[config.mk]
export PLATFORM = asap7
export DESIGN_NAME = hazard_stall_ctrl
export DESIGN_NICKNAME = d
export VERILOG_FILES = /design/src/rtl/hazard_stall_ctrl.sv
export SDC_FILE = /design/constraint.sdc
export NUM_CORES = 1
export LEC_CHECK = 0
export ABC_CLOCK_PERIOD_IN_PS = 150
export BUFFER_PORTS_ARGS = -buffer_cell BUFx2_ASAP7_75t_R
export CAP_MARGIN = 20
export CORE_MARGIN = 1
export CORE_UTILIZATION = 38
export CORNER = BC
export CTS_CLUSTER_DIAMETER = 8
export DETAILED_ROUTE_END_ITERATION = 10
export GPL_ROUTABILITY_DRIVEN = 0
export GPL_TIMING_DRIVEN = 0
export PLACE_DENSITY = 0.78
export SKIP_CTS_REPAIR_TIMING = 1
export SLEW_MARGIN = 20
export SYNTH_ARGS = -nofsm -noshare
export SYNTH_HDL_FRONTEND = slang
export SYNTH_SLANG_ARGS = --single-unit
[constraint.sdc]
# times in ps, capacitances in fF
create_clock -name clk -period 150 [get_ports clk]
set_clock_uncertainty 20 [all_clocks]
set_input_delay 7.5 -clock clk [delete_from_list [all_inputs] [get_ports clk]]
set_output_delay 7.5 -clock clk [all_outputs]
set_load 5 [all_outputs]
[src/rtl/hazard_stall_ctrl.sv]
// Pipeline interlock/flush controller: load-use stalls, PC-redirect flushes and memory-busy freezes.
// Optional stall-cycle performance counter enabled by defining HAZARD_PERF_CNT_EN.
module hazard_stall_ctrl #(
   parameter int LOAD_STALLS      = 1,
   parameter int REDIRECT_BUBBLES = 1
) (
   input  logic        clk,
   input  logic        reset,
   input  logic [3:0]  ifidOP1,
   input  logic [3:0]  ifidOP2,
   input  logic        ifidUsesOP2,
   input  logic [3:0]  idexOP1,
   input  logic        idexMemRead,
   input  logic [2:0]  idexregWrite,
   input  logic        branchTaken,
   input  logic        memBusy,
   output logic        pcWrite,
   output logic        ifidWrite,
   output logic        idexWrite,
   output logic        exmemWrite,
   output logic        ifidFlush,
   output logic        idexFlush,
   output logic [1:0]  state,
   output logic [15:0] stallCycles
);

   typedef enum logic [1:0] {
      RUN      = 2'b00,
      LDSTALL  = 2'b01,
      MEMWAIT  = 2'b10,
      REDIRECT = 2'b11
   } state_t;

   localparam logic [2:0] LS_M1 = 3'(LOAD_STALLS - 1);
   localparam logic [2:0] RB_M1 = 3'(REDIRECT_BUBBLES - 1);

   state_t     state_q, state_d;
   logic [2:0] cnt_q, cnt_d;
   logic       redirect, load_use;
   logic       unused_regwrite_class;

   // Only the special/PC-write class bit matters for redirect detection.
   assign unused_regwrite_class = ^idexregWrite[1:0];

   assign redirect = branchTaken | (idexregWrite[2] & (idexOP1 == 4'hF));
   assign load_use = idexMemRead & (idexOP1 != 4'h0) &
                     ((idexOP1 == ifidOP1) | (ifidUsesOP2 & (idexOP1 == ifidOP2)));

   always_comb begin
      pcWrite    = 1'b1;
      ifidWrite  = 1'b1;
      idexWrite  = 1'b1;
      exmemWrite = 1'b1;
      ifidFlush  = 1'b0;
      idexFlush  = 1'b0;
      state_d    = state_q;
      cnt_d      = cnt_q;
      if (reset) begin
         pcWrite    = 1'b0;
         ifidWrite  = 1'b0;
         idexWrite  = 1'b0;
         exmemWrite = 1'b0;
         ifidFlush  = 1'b1;
         idexFlush  = 1'b1;
         state_d    = RUN;
         cnt_d      = 3'd0;
      end else if (memBusy) begin
         // Freeze; an in-flight stall/redirect sequence holds its position.
         pcWrite    = 1'b0;
         ifidWrite  = 1'b0;
         idexWrite  = 1'b0;
         exmemWrite = 1'b0;
         if (state_q == RUN || state_q == MEMWAIT) state_d = MEMWAIT;
      end else if (redirect) begin
         ifidFlush = 1'b1;
         idexFlush = 1'b1;
         if (REDIRECT_BUBBLES > 1) begin
            state_d = REDIRECT;
            cnt_d   = RB_M1;
         end else begin
            state_d = RUN;
            cnt_d   = 3'd0;
         end
      end else if (state_q == LDSTALL) begin
         pcWrite   = 1'b0;
         ifidWrite = 1'b0;
         idexFlush = 1'b1;
         cnt_d     = cnt_q - 3'd1;
         if (cnt_q == 3'd1) state_d = RUN;
      end else if (state_q == REDIRECT) begin
         ifidFlush = 1'b1;
         cnt_d     = cnt_q - 3'd1;
         if (cnt_q == 3'd1) state_d = RUN;
      end else if (load_use) begin
         pcWrite   = 1'b0;
         ifidWrite = 1'b0;
         idexFlush = 1'b1;
         if (LOAD_STALLS > 1) begin
            state_d = LDSTALL;
            cnt_d   = LS_M1;
         end else begin
            state_d = RUN;
            cnt_d   = 3'd0;
         end
      end else begin
         state_d = RUN;
      end
   end

   always_ff @(posedge clk) begin
      state_q <= state_d;
      cnt_q   <= cnt_d;
   end

   assign state = state_q;

`ifdef HAZARD_PERF_CNT_EN
   logic [15:0] perf_q;

   always_ff @(posedge clk) begin
      if (reset)
         perf_q <= 16'h0000;
      else if (!pcWrite && perf_q != 16'hFFFF)
         perf_q <= perf_q + 16'h0001;
   end

   assign stallCycles = perf_q;
`else
   assign stallCycles = 16'h0000;
`endif

endmodule

After elaboration in Yosys (flattened, before gate mapping)
Cells that the tools add are included.
{"block": "classes", "n_addsub": 1, "n_reduce_logical": 5, "eq_ne": 8, "bitwise": 7, "mux": 29}
{"op": "$mux 1", "n": 19}
{"op": "$mux 2", "n": 6}
{"op": "$mux 3", "n": 4}
{"op": "$eq 4x4->1", "n": 2}
{"op": "$reduce_bool 4->1", "n": 2}
{"op": "$and 1x1->1", "n": 4}
{"op": "$eq 2x2->1 const B", "n": 2}
{"op": "$eq 4x4->1 const B", "n": 1}
{"op": "$eq 3x1->1 const B", "n": 1}
{"op": "$sub 3x1->3 const B", "n": 1}
{"op": "$eq 2x1->1 const B", "n": 1}
{"op": "$logic_not 2->1", "n": 1}
{"op": "$ne 2x1->1 const B", "n": 1}
{"op": "$or 1x1->1", "n": 2}
{"op": "$reduce_and 2->1", "n": 1}
{"op": "$logic_or 1x1->1", "n": 1}
{"op": "$not 1->1", "n": 1}
{"block": "word_totals", "output_inout_bits": 24, "in_bits": 21, "register_bits": 5, "wordCells": 52}

Logic depth before layout (Yosys ltp)
Gate-level depths: netlist (run 1).
{"block": "logic_depth", "word_depth": 10, "depth_mapped": 6, "depth_no_buf": 5}

Worst setup path before layout (run 1)
Ideal clock, no wire load.
{"block": "synth_timing", "path_kind": "flip-flop to output port", "from": "register state_q[0], in the netlist state[0]", "to": "output idexFlush", "arrival_time_ps": 174.5, "required_ps": 122.5, "stages_incl_launch_ff": 6, "slack_ps": -52.0, "path_buffers": 0, "path_cell_list": "DFFHQNx1 -> INVx1 -> OR3x4 -> OA21x2 -> OA21x2 -> AO21x1"}
{"block": "synth_via", "elab_chain_cells": 6, "elab_cells_between_ends": 7, "cone_classes": "2 x eq/ne; 5 x mux"}
{"element": "start, declared", "line_no": "37", "source": "state_t state_q, state_d;"}
{"element": "start signal, assigned", "line_no": "111", "source": "state_q <= state_d;"}
{"element": "$eq 2x2->1", "line_no": "90", "source": "end else if (state_q == REDIRECT) begin"}
{"element": "$mux 1", "line_no": "90"}
{"element": "$mux 1 *", "line_no": "84", "source": "end else if (state_q == LDSTALL) begin"}
{"element": "$mux 1 *", "line_no": "74", "source": "end else if (redirect) begin"}
{"element": "$mux 1 *", "line_no": "67", "source": "end else if (memBusy) begin"}
{"element": "$mux 1 *", "line_no": "58", "source": "if (reset) begin"}
{"element": "end, declared", "line_no": "22", "source": "output logic idexFlush,"}
Mark *: on every way between the ends. The rest lies on a longest branch, timed or not.

Worst setup path in the final report (run 1)
Ends and elaborated chain as after synthesis.

==> flow_metrics.env, run 1 <==
export IMPL_grt_max_degree=10
export IMPL_layout_commonest_cell="BUFx2"
export IMPL_ys_warn_count=1
export IMPL_power_static_leakage_nw=8.47
export IMPL_drtAntennaViolNets=0
export IMPL_drt_pass1_iter_count=3
export IMPL_grt_use_m3_pct=8.98
export IMPL_insertedDiodeCount=0
export IMPL_grt_overflow_total=0
export IMPL_ys_seq_elements=5
export IMPL_fin_area_sq_um=12.9
export IMPL_grt_pass1_vias=768
export IMPL_multi_input_area_sq_um=5.03
export IMPL_routed_wirelength_microns=189
export IMPL_viasPerCell=4.78
export IMPL_hold_path_class="primary input to register"
export IMPL_cts_htree_levels=1
export IMPL_power_density_mw_per_mm2=15600
export IMPL_period_needed_ps=207
export IMPL_dp_slack_ps=-45.7
export IMPL_slew_headroom_pct=89.2
export IMPL_grt_total_usage_pct=5.21
export IMPL_gr_usage_m2_pct=8.81
export IMPL_seqCellArea_sq_um=1.47
export IMPL_drc=0
export IMPL_synth_area_top_cells="DFFHQNx1 18%, BUFx2 17%, XNOR2x2 16%, AOI221x1 5.0%, OA21x2 5.0%"
export IMPL_ios=45
export IMPL_start_kind="register"
export IMPL_cts_tree="built"
export IMPL_critPathMaxFanout=4
export IMPL_dieArea_sq_um=43.8
export IMPL_grtUsagem4_pct=4.02
export IMPL_ys_types=23
export IMPL_portBuffers=25
export IMPL_fin_setup_tns_ps=-238
export IMPL_fp_dieW_microns=6.62
export IMPL_area_growth_pct=58.6
export IMPL_final_util_pct=64.9
export IMPL_initial_core_util_pct=40.9
export IMPL_final_cells=157
export IMPL_status="finished, violations left"
export IMPL_rows=16
export IMPL_drt_iter0_drc=19
export IMPL_cts_inserted_buffers=3
export IMPL_layout_common_cells="47 x BUFx2, 16 x TIELOx1, 8 x XNOR2x2"
export IMPL_cts_buffer_depth=2
export IMPL_synth_top_area_cell="DFFHQNx1"
export IMPL_dp_cells=145
export IMPL_dpl_cell_area_sq_um=11.7
export IMPL_drive_gt1_share_pct=66.4
export IMPL_cap_viol_max_count=0
export IMPL_clkTransAtPathRegs_ps=9
export IMPL_timing_fmax_mhz=4820
export IMPL_die_y_microns=6.62
export IMPL_vias=751
export IMPL_cts_root_buf="BUFx2"
export IMPL_critPathKind="register to output port"
export IMPL_dp_hpwl_microns=158
export IMPL_critPathCaptureType="output port"
export IMPL_fin_nets=147
export IMPL_netlist_area_leader_share_pct=18.0
export IMPL_rsz0062_at_grt="yes"
export IMPL_syn_cell_area_sq_um=8.11
export IMPL_postSynthCellCount=73
export IMPL_core_sq_um=19.8
export IMPL_hold_violations=1
export IMPL_fin_crit_sh_pct=138
export IMPL_maxSlewViolCount=0
export IMPL_critical_path_required_ps=123
export IMPL_setup_slack_ps=-57.3
export IMPL_crit_arrival_ps=180
export IMPL_cts_sinks=5
export IMPL_violations="hold timing, setup timing"
export IMPL_grt_busiest_layer="M3"
export IMPL_n_fill_cell=127
export IMPL_clk_latency_ps=26
export IMPL_wire_per_inst_microns=1.20
export IMPL_irDropWorstVdd_mv=7.09
export IMPL_grt_pass1_wl_microns=287
export IMPL_setup_violations=7
export IMPL_syn_avg_cell_area_sq_um=0.111
export IMPL_ys_seq_area_share_pct=18.0
export IMPL_whs_ps=-2.89
export IMPL_worst_pin_slew_ps=34.5
==> kinds of logic after synthesis <==
logic type                share of synthesized area, %
xor gates and xnor gates                          15.8
buffers and inverters                             20.3
and+or+nand+nor                                   24.8
AOI/OAI and AO/OA                                 20.5
DFF                                               18.0
other                                            0.540
==> critical path: stages (launching register included) <==
cell and delay [ps]:
DFFHQNx2 45, INVx2 10, OR3x4 34, OA21x2 17, OA21x2 14, AO21x2 18, BUFx6f 14
==> where the power goes <==
part	total (mW)	internal (mW)	switching (mW)	leakage (nW)
clock network	0.0558	0.0349	0.0209	0.174
logic	0.0936	0.0478	0.0458	7.43
registers	0.0517	0.0510	0.000711	0.866
==> flip-flops by register name, summed over array words and instances, names as in the netlist <==
signal and cells:
cnt_q 3, state 2
==> synth_stat cells (all sizes together) <==
| master | n |
|---|---|
| AND5 | 2 |
| AND2 | 1 |
| AOI21 | 1 |
| INV | 6 |
| AND3 | 1 |
| OAI21 | 2 |
| DFFHQN | 5 |
| AND4 | 2 |
| TIELO | 1 |
| XNOR2 | 8 |
| OR2 | 3 |
| OA21 | 4 |
| NAND2 | 1 |
| OR3 | 3 |
| BUF | 19 |
| OA211 | 2 |
| NOR2 | 4 |
| AOI221 | 2 |
| AO21 | 3 |
| OR4 | 3 |
==> cell type report <==
cell class	instances	area share (%)
Clock buffer	4	2.27
Buffer	19	11.3
Sequential cell	5	11.5
Timing Repair Buffer	33	21.0
Multi-Input combinational cell	42	39.1
Inverter	6	2.15
Tie cell	16	5.44
Tap cell	32	7.26
==> metrics by stage <==
step | power (mW) | hold WS, ps
after global placement | 0.137 | 6.90
after global routing | 0.208 | -2.18
after floorplan | 0.117 | -7.07
after CTS | 0.194 | -21.9
after detailed placement | 0.138 | 7.15
final | 0.201 | -2.89
==> final timing paths <==
kind / start / endpoint / slack, ps / cells past startpoint
max: state[0]$_SDFFE_PP0P_ / idexFlush / -57 / 6
min: branchTaken / cnt_q[0]$_SDFFE_PP0P_ / -3 / 4
max reg2reg: state[0]$_SDFFE_PP0P_ / cnt_q[1]$_SDFFE_PP0P_ / -37 / 5
min reg2reg: cnt_q[2]$_SDFFE_PP0P_ / cnt_q[2]$_SDFFE_PP0P_ / 25 / 1
==> metal layers <==
| metal | wire length, microns | up-vias |
|---|---|---|
| M1 | - | 320 |
| M2 | 56 | 343 |
| M3 | 79 | 66 |
| M4 | 31 | 22 |
| M5 | 21 | 0 |
| M6 | 0 | 0 |
| M7 | 0 | - |
No activity file was read; power rests on OpenSTA's default activity.
==> run 2: changes to the inputs <==
ABC_CLOCK_PERIOD_IN_PS = 174   (was 150)
REMOVE_ABC_BUFFERS = 1   (was unset)
clock period = 174 ps   (was 150 ps; I/O delays follow)
==> flow_metrics.env, run 2 (same netlist as run 1, synthesis figures left out) <==
export IMPL_dp_cells=127
export IMPL_timing_fmax_mhz=4830
export IMPL_final_cells=142
export IMPL_cts_root_buf="BUFx2"
export IMPL_fin_nets=132
export IMPL_area_growth_pct=41.4
export IMPL_grt_total_usage_pct=4.98
export IMPL_grt_pass1_vias=713
export IMPL_critPathKind="register to output port"
export IMPL_grt_overflow_total=0
export IMPL_power_density_mw_per_mm2=14100
export IMPL_cap_viol_max_count=0
export IMPL_setup_violations=5
export IMPL_fin_crit_sh_pct=119
export IMPL_fin_setup_tns_ps=-52.8
export IMPL_dp_slack_ps=-27.8
export IMPL_vias=715
export IMPL_portBuffers=26
export IMPL_critPathMaxFanout=4
export IMPL_critPathCaptureType="output port"
export IMPL_drtAntennaViolNets=0
export IMPL_hold_violations=0
export IMPL_drc=0
export IMPL_status="finished, violations left"
export IMPL_cts_buffer_depth=2
export IMPL_core_sq_um=19.8
export IMPL_largest_register_ffs=3
export IMPL_power_static_leakage_nw=7.14
export IMPL_irDropWorstVdd_mv=4.79
export IMPL_drt_pass1_iter_count=2
export IMPL_n_fill_cell=118
export IMPL_violations="setup timing"
export IMPL_start_kind="register"
export IMPL_slew_headroom_pct=88.6
export IMPL_viasPerCell=5.04
export IMPL_cts_tree="built"
export IMPL_drive_gt1_share_pct=60.0
export IMPL_drt_iter0_drc=19
export IMPL_rsz0062_at_grt="yes"
export IMPL_layout_common_cells="32 x BUFx2, 16 x TIELOx1, 9 x BUFx3"
export IMPL_cts_htree_levels=1
export IMPL_maxSlewViolCount=0
export IMPL_worst_pin_slew_ps=36.6
export IMPL_setup_slack_ps=-33.2
export IMPL_rows=16
export IMPL_layout_commonest_cell="BUFx2"
export IMPL_fp_dieW_microns=6.62
export IMPL_die_y_microns=6.62
export IMPL_initial_core_util_pct=40.9
export IMPL_clk_latency_ps=26
export IMPL_wire_per_inst_microns=1.31
export IMPL_insertedDiodeCount=0
export IMPL_grt_max_degree=10
export IMPL_grt_pass1_wl_microns=279
export IMPL_dp_hpwl_microns=149
export IMPL_dieArea_sq_um=43.8
export IMPL_dpl_cell_area_sq_um=10.2
export IMPL_hold_path_class="primary input to register"
export IMPL_cts_inserted_buffers=3
export IMPL_critical_path_required_ps=145
export IMPL_final_util_pct=57.8
export IMPL_routed_wirelength_microns=186
export IMPL_cts_sinks=5
export IMPL_ios=45
export IMPL_period_needed_ps=207
export IMPL_clkTransAtPathRegs_ps=10
export IMPL_fin_area_sq_um=11.5
export IMPL_top_register="cnt_q"
export IMPL_crit_arrival_ps=179
==> run 2: power breakdown <==
group          internal, mW  switching, mW
combinational        0.0320         0.0371
clock                0.0301         0.0183
sequential           0.0439       0.000602
==> run 2: routing by layer <==
layer | wire length (microns) | global-route usage [%]
M3 | 87 | 8.83
M7 | 0 | 0
M6 | 0 | 0
M5 | 14 | 3.31
M4 | 28 | 4.61
M2 | 55 | 8.14
==> run 2: path summary, 6_finish.rpt <==
kind                               from                     to  slack (ps)  depth (start not counted)
hold reg to reg   cnt_q[2]$_SDFFE_PP0P_  cnt_q[2]$_SDFFE_PP0P_          27                          1
setup reg to reg  state[0]$_SDFFE_PP0P_  cnt_q[1]$_SDFFE_PP0P_         -13                          5
hold / removal                    reset  cnt_q[0]$_SDFFE_PP0P_         0.6                          4
setup / recovery  state[0]$_SDFFE_PP0P_              idexFlush         -33                          6
==> run 2: per-stage QoR <==
step           total power [mW]  hold WS (ps)
2_1_floorplan            0.0891         -14.6
6_report                  0.162         0.619
3_3_place_gp              0.108          8.15
3_5_place_dp              0.108          8.64
5_1_grt                   0.167         0.901
4_1_cts                   0.156         -20.4
==> run 2: critical path, stage by stage, from the launching register on <==
cell      delay, ps
DFFHQNx2         46
INVx2             9
OR3x4            33
OA21x2           18
OA21x2           14
AO21x1           15
BUFx3            16
==> run 2: area by class of cell <==
type	count	area (sq um)	area share [%]
well taps	32	0.933	8.14
inverters	6	0.277	2.42
clock buffers	4	0.292	2.54
repair buffers	37	2.83	24.7
flip-flops and latches	5	1.47	12.8
tie cells	16	0.700	6.11
multi-input cells	42	4.96	43.3
==> run 3: changes to the inputs <==
CTS_CLUSTER_SIZE = 25   (was unset)
PLACE_DENSITY = 0.77   (was 0.78)
==> flow_metrics.env, run 3 (same netlist as run 1, synthesis figures left out) <==
export IMPL_vias=675
export IMPL_power_static_leakage_nw=6.94
export IMPL_die_y_microns=6.62
export IMPL_grt_pass1_vias=701
export IMPL_core_sq_um=19.8
export IMPL_cap_viol_max_count=0
export IMPL_cts_htree_levels=1
export IMPL_routed_wirelength_microns=175
export IMPL_wl_m4_microns=40
export IMPL_violations="hold timing, setup timing"
export IMPL_critical_path_required_ps=145
export IMPL_crit_arrival_ps=183
export IMPL_slew_headroom_pct=89.2
export IMPL_whs_ps=-0.688
export IMPL_critPathKind="register to output port"
export IMPL_largest_register_ffs=3
export IMPL_worst_pin_slew_ps=34.5
export IMPL_status="finished, violations left"
export IMPL_dieArea_sq_um=43.8
export IMPL_layout_common_cells="30 x BUFx2, 16 x TIELOx1, 8 x XNOR2x2, 8 x BUFx3"
export IMPL_clk_latency_ps=26
export IMPL_timing_fmax_mhz=4730
export IMPL_hold_violations=1
export IMPL_critPathCaptureType="output port"
export IMPL_dp_slack_ps=-28.1
export IMPL_grt_overflow_total=0
export IMPL_start_kind="register"
export IMPL_grt_total_usage_pct=5.01
export IMPL_routed_top_layer="M5"
export IMPL_hold_path_class="primary input to register"
export IMPL_ios=45
export IMPL_fin_setup_tns_ps=-88.4
export IMPL_drt_iter0_drc=13
export IMPL_power_density_mw_per_mm2=14200
export IMPL_dp_hpwl_microns=150
export IMPL_grt_pass1_wl_microns=283
export IMPL_cts_root_buf="BUFx2"
export IMPL_top_register="cnt_q"
export IMPL_maxSlewViolCount=0
export IMPL_setup_slack_ps=-37.5
export IMPL_cts_buffer_depth=2
export IMPL_drive_gt1_share_pct=57.9
export IMPL_drc=0
export IMPL_rows=16
export IMPL_irDropWorstVdd_mv=5.37
export IMPL_wl_m2_microns=55
export IMPL_portBuffers=26
export IMPL_insertedDiodeCount=0
export IMPL_fin_nets=129
export IMPL_fp_dieW_microns=6.62
export IMPL_wire_per_inst_microns=1.26
export IMPL_drtAntennaViolNets=0
export IMPL_layout_commonest_cell="BUFx2"
export IMPL_fin_crit_sh_pct=122
export IMPL_period_needed_ps=211
export IMPL_initial_core_util_pct=40.9
export IMPL_rsz0062_at_grt="yes"
export IMPL_setup_violations=6
export IMPL_cts_tree="built"
export IMPL_grt_max_degree=10
export IMPL_drt_pass1_iter_count=2
export IMPL_cts_sinks=5
export IMPL_clkTransAtPathRegs_ps=10
export IMPL_critPathMaxFanout=4
export IMPL_viasPerCell=4.86
export IMPL_cts_inserted_buffers=3
export IMPL_area_growth_pct=38.3
export IMPL_route_m3_wl_microns=72
## run 3: cell count changes in the layout (fill, tap and decap cells not counted)
| cell | change |
|---|---|
| DFFHQNx2 | -1 |
| BUFx3 | -1 |
| BUFx2 | -2 |
| DFFHQNx1 | +1 |
## run 3: cell type report
type,instances,area (sq um)
clock buffers,4,0.292
flip-flops and latches,5,1.46
multi-input cells,42,4.96
well taps,32,0.933
inverters,6,0.277
fillers,121,8.62
repair buffers,34,2.60
tie cells,16,0.700
## run 3: worst max-delay path, stage by stage, from the launching register on
cell      delay, ps
DFFHQNx1         47
INVx2            12
OR3x4            33
OA21x2           18
OA21x2           14
AO21x1           15
BUFx3            16
## run 3: routing by layer
layer / vias up / GRT usage, %
M7: - / 0
M6: 0 / 0
M5: 0 / 2.21
M4: 12 / 5.39
M3: 53 / 8.46
M2: 326 / 8.99
M1: 284 / -
## run 3: path summary, 6_finish.rpt
path | startpoint | end | slack, ps | cells past startpoint
worst min register to register | cnt_q[2]$_SDFFE_PP0P_ | cnt_q[2]$_SDFFE_PP0P_ | 24 | 1
worst min-delay path | memBusy | cnt_q[0]$_SDFFE_PP0P_ | -0.7 | 4
worst max-delay path | state[0]$_SDFFE_PP0P_ | idexFlush | -37 | 6
worst max register to register | state[0]$_SDFFE_PP0P_ | cnt_q[1]$_SDFFE_PP0P_ | -15 | 5
## run 3: stage by stage
step,power [mW],util [%],area (sq um),instances
3_5_place_dp,0.108,51.5,10.2,127
2_1_floorplan,0.0891,-,7.38,69
4_1_cts,0.156,52.9,10.5,131
5_1_grt,0.164,56.5,11.2,139
3_3_place_gp,0.108,51.5,10.2,127
6_report,0.160,56.5,11.2,139
## run 3: report_power, final
group          total (mW)  leakage (nW)  internal [mW]  switching [mW]
Sequential         0.0445         0.820         0.0439        0.000576
Clock              0.0482         0.174         0.0301          0.0181
Combinational      0.0670          5.95         0.0306          0.0364
Total               0.160          6.94          0.105          0.0551
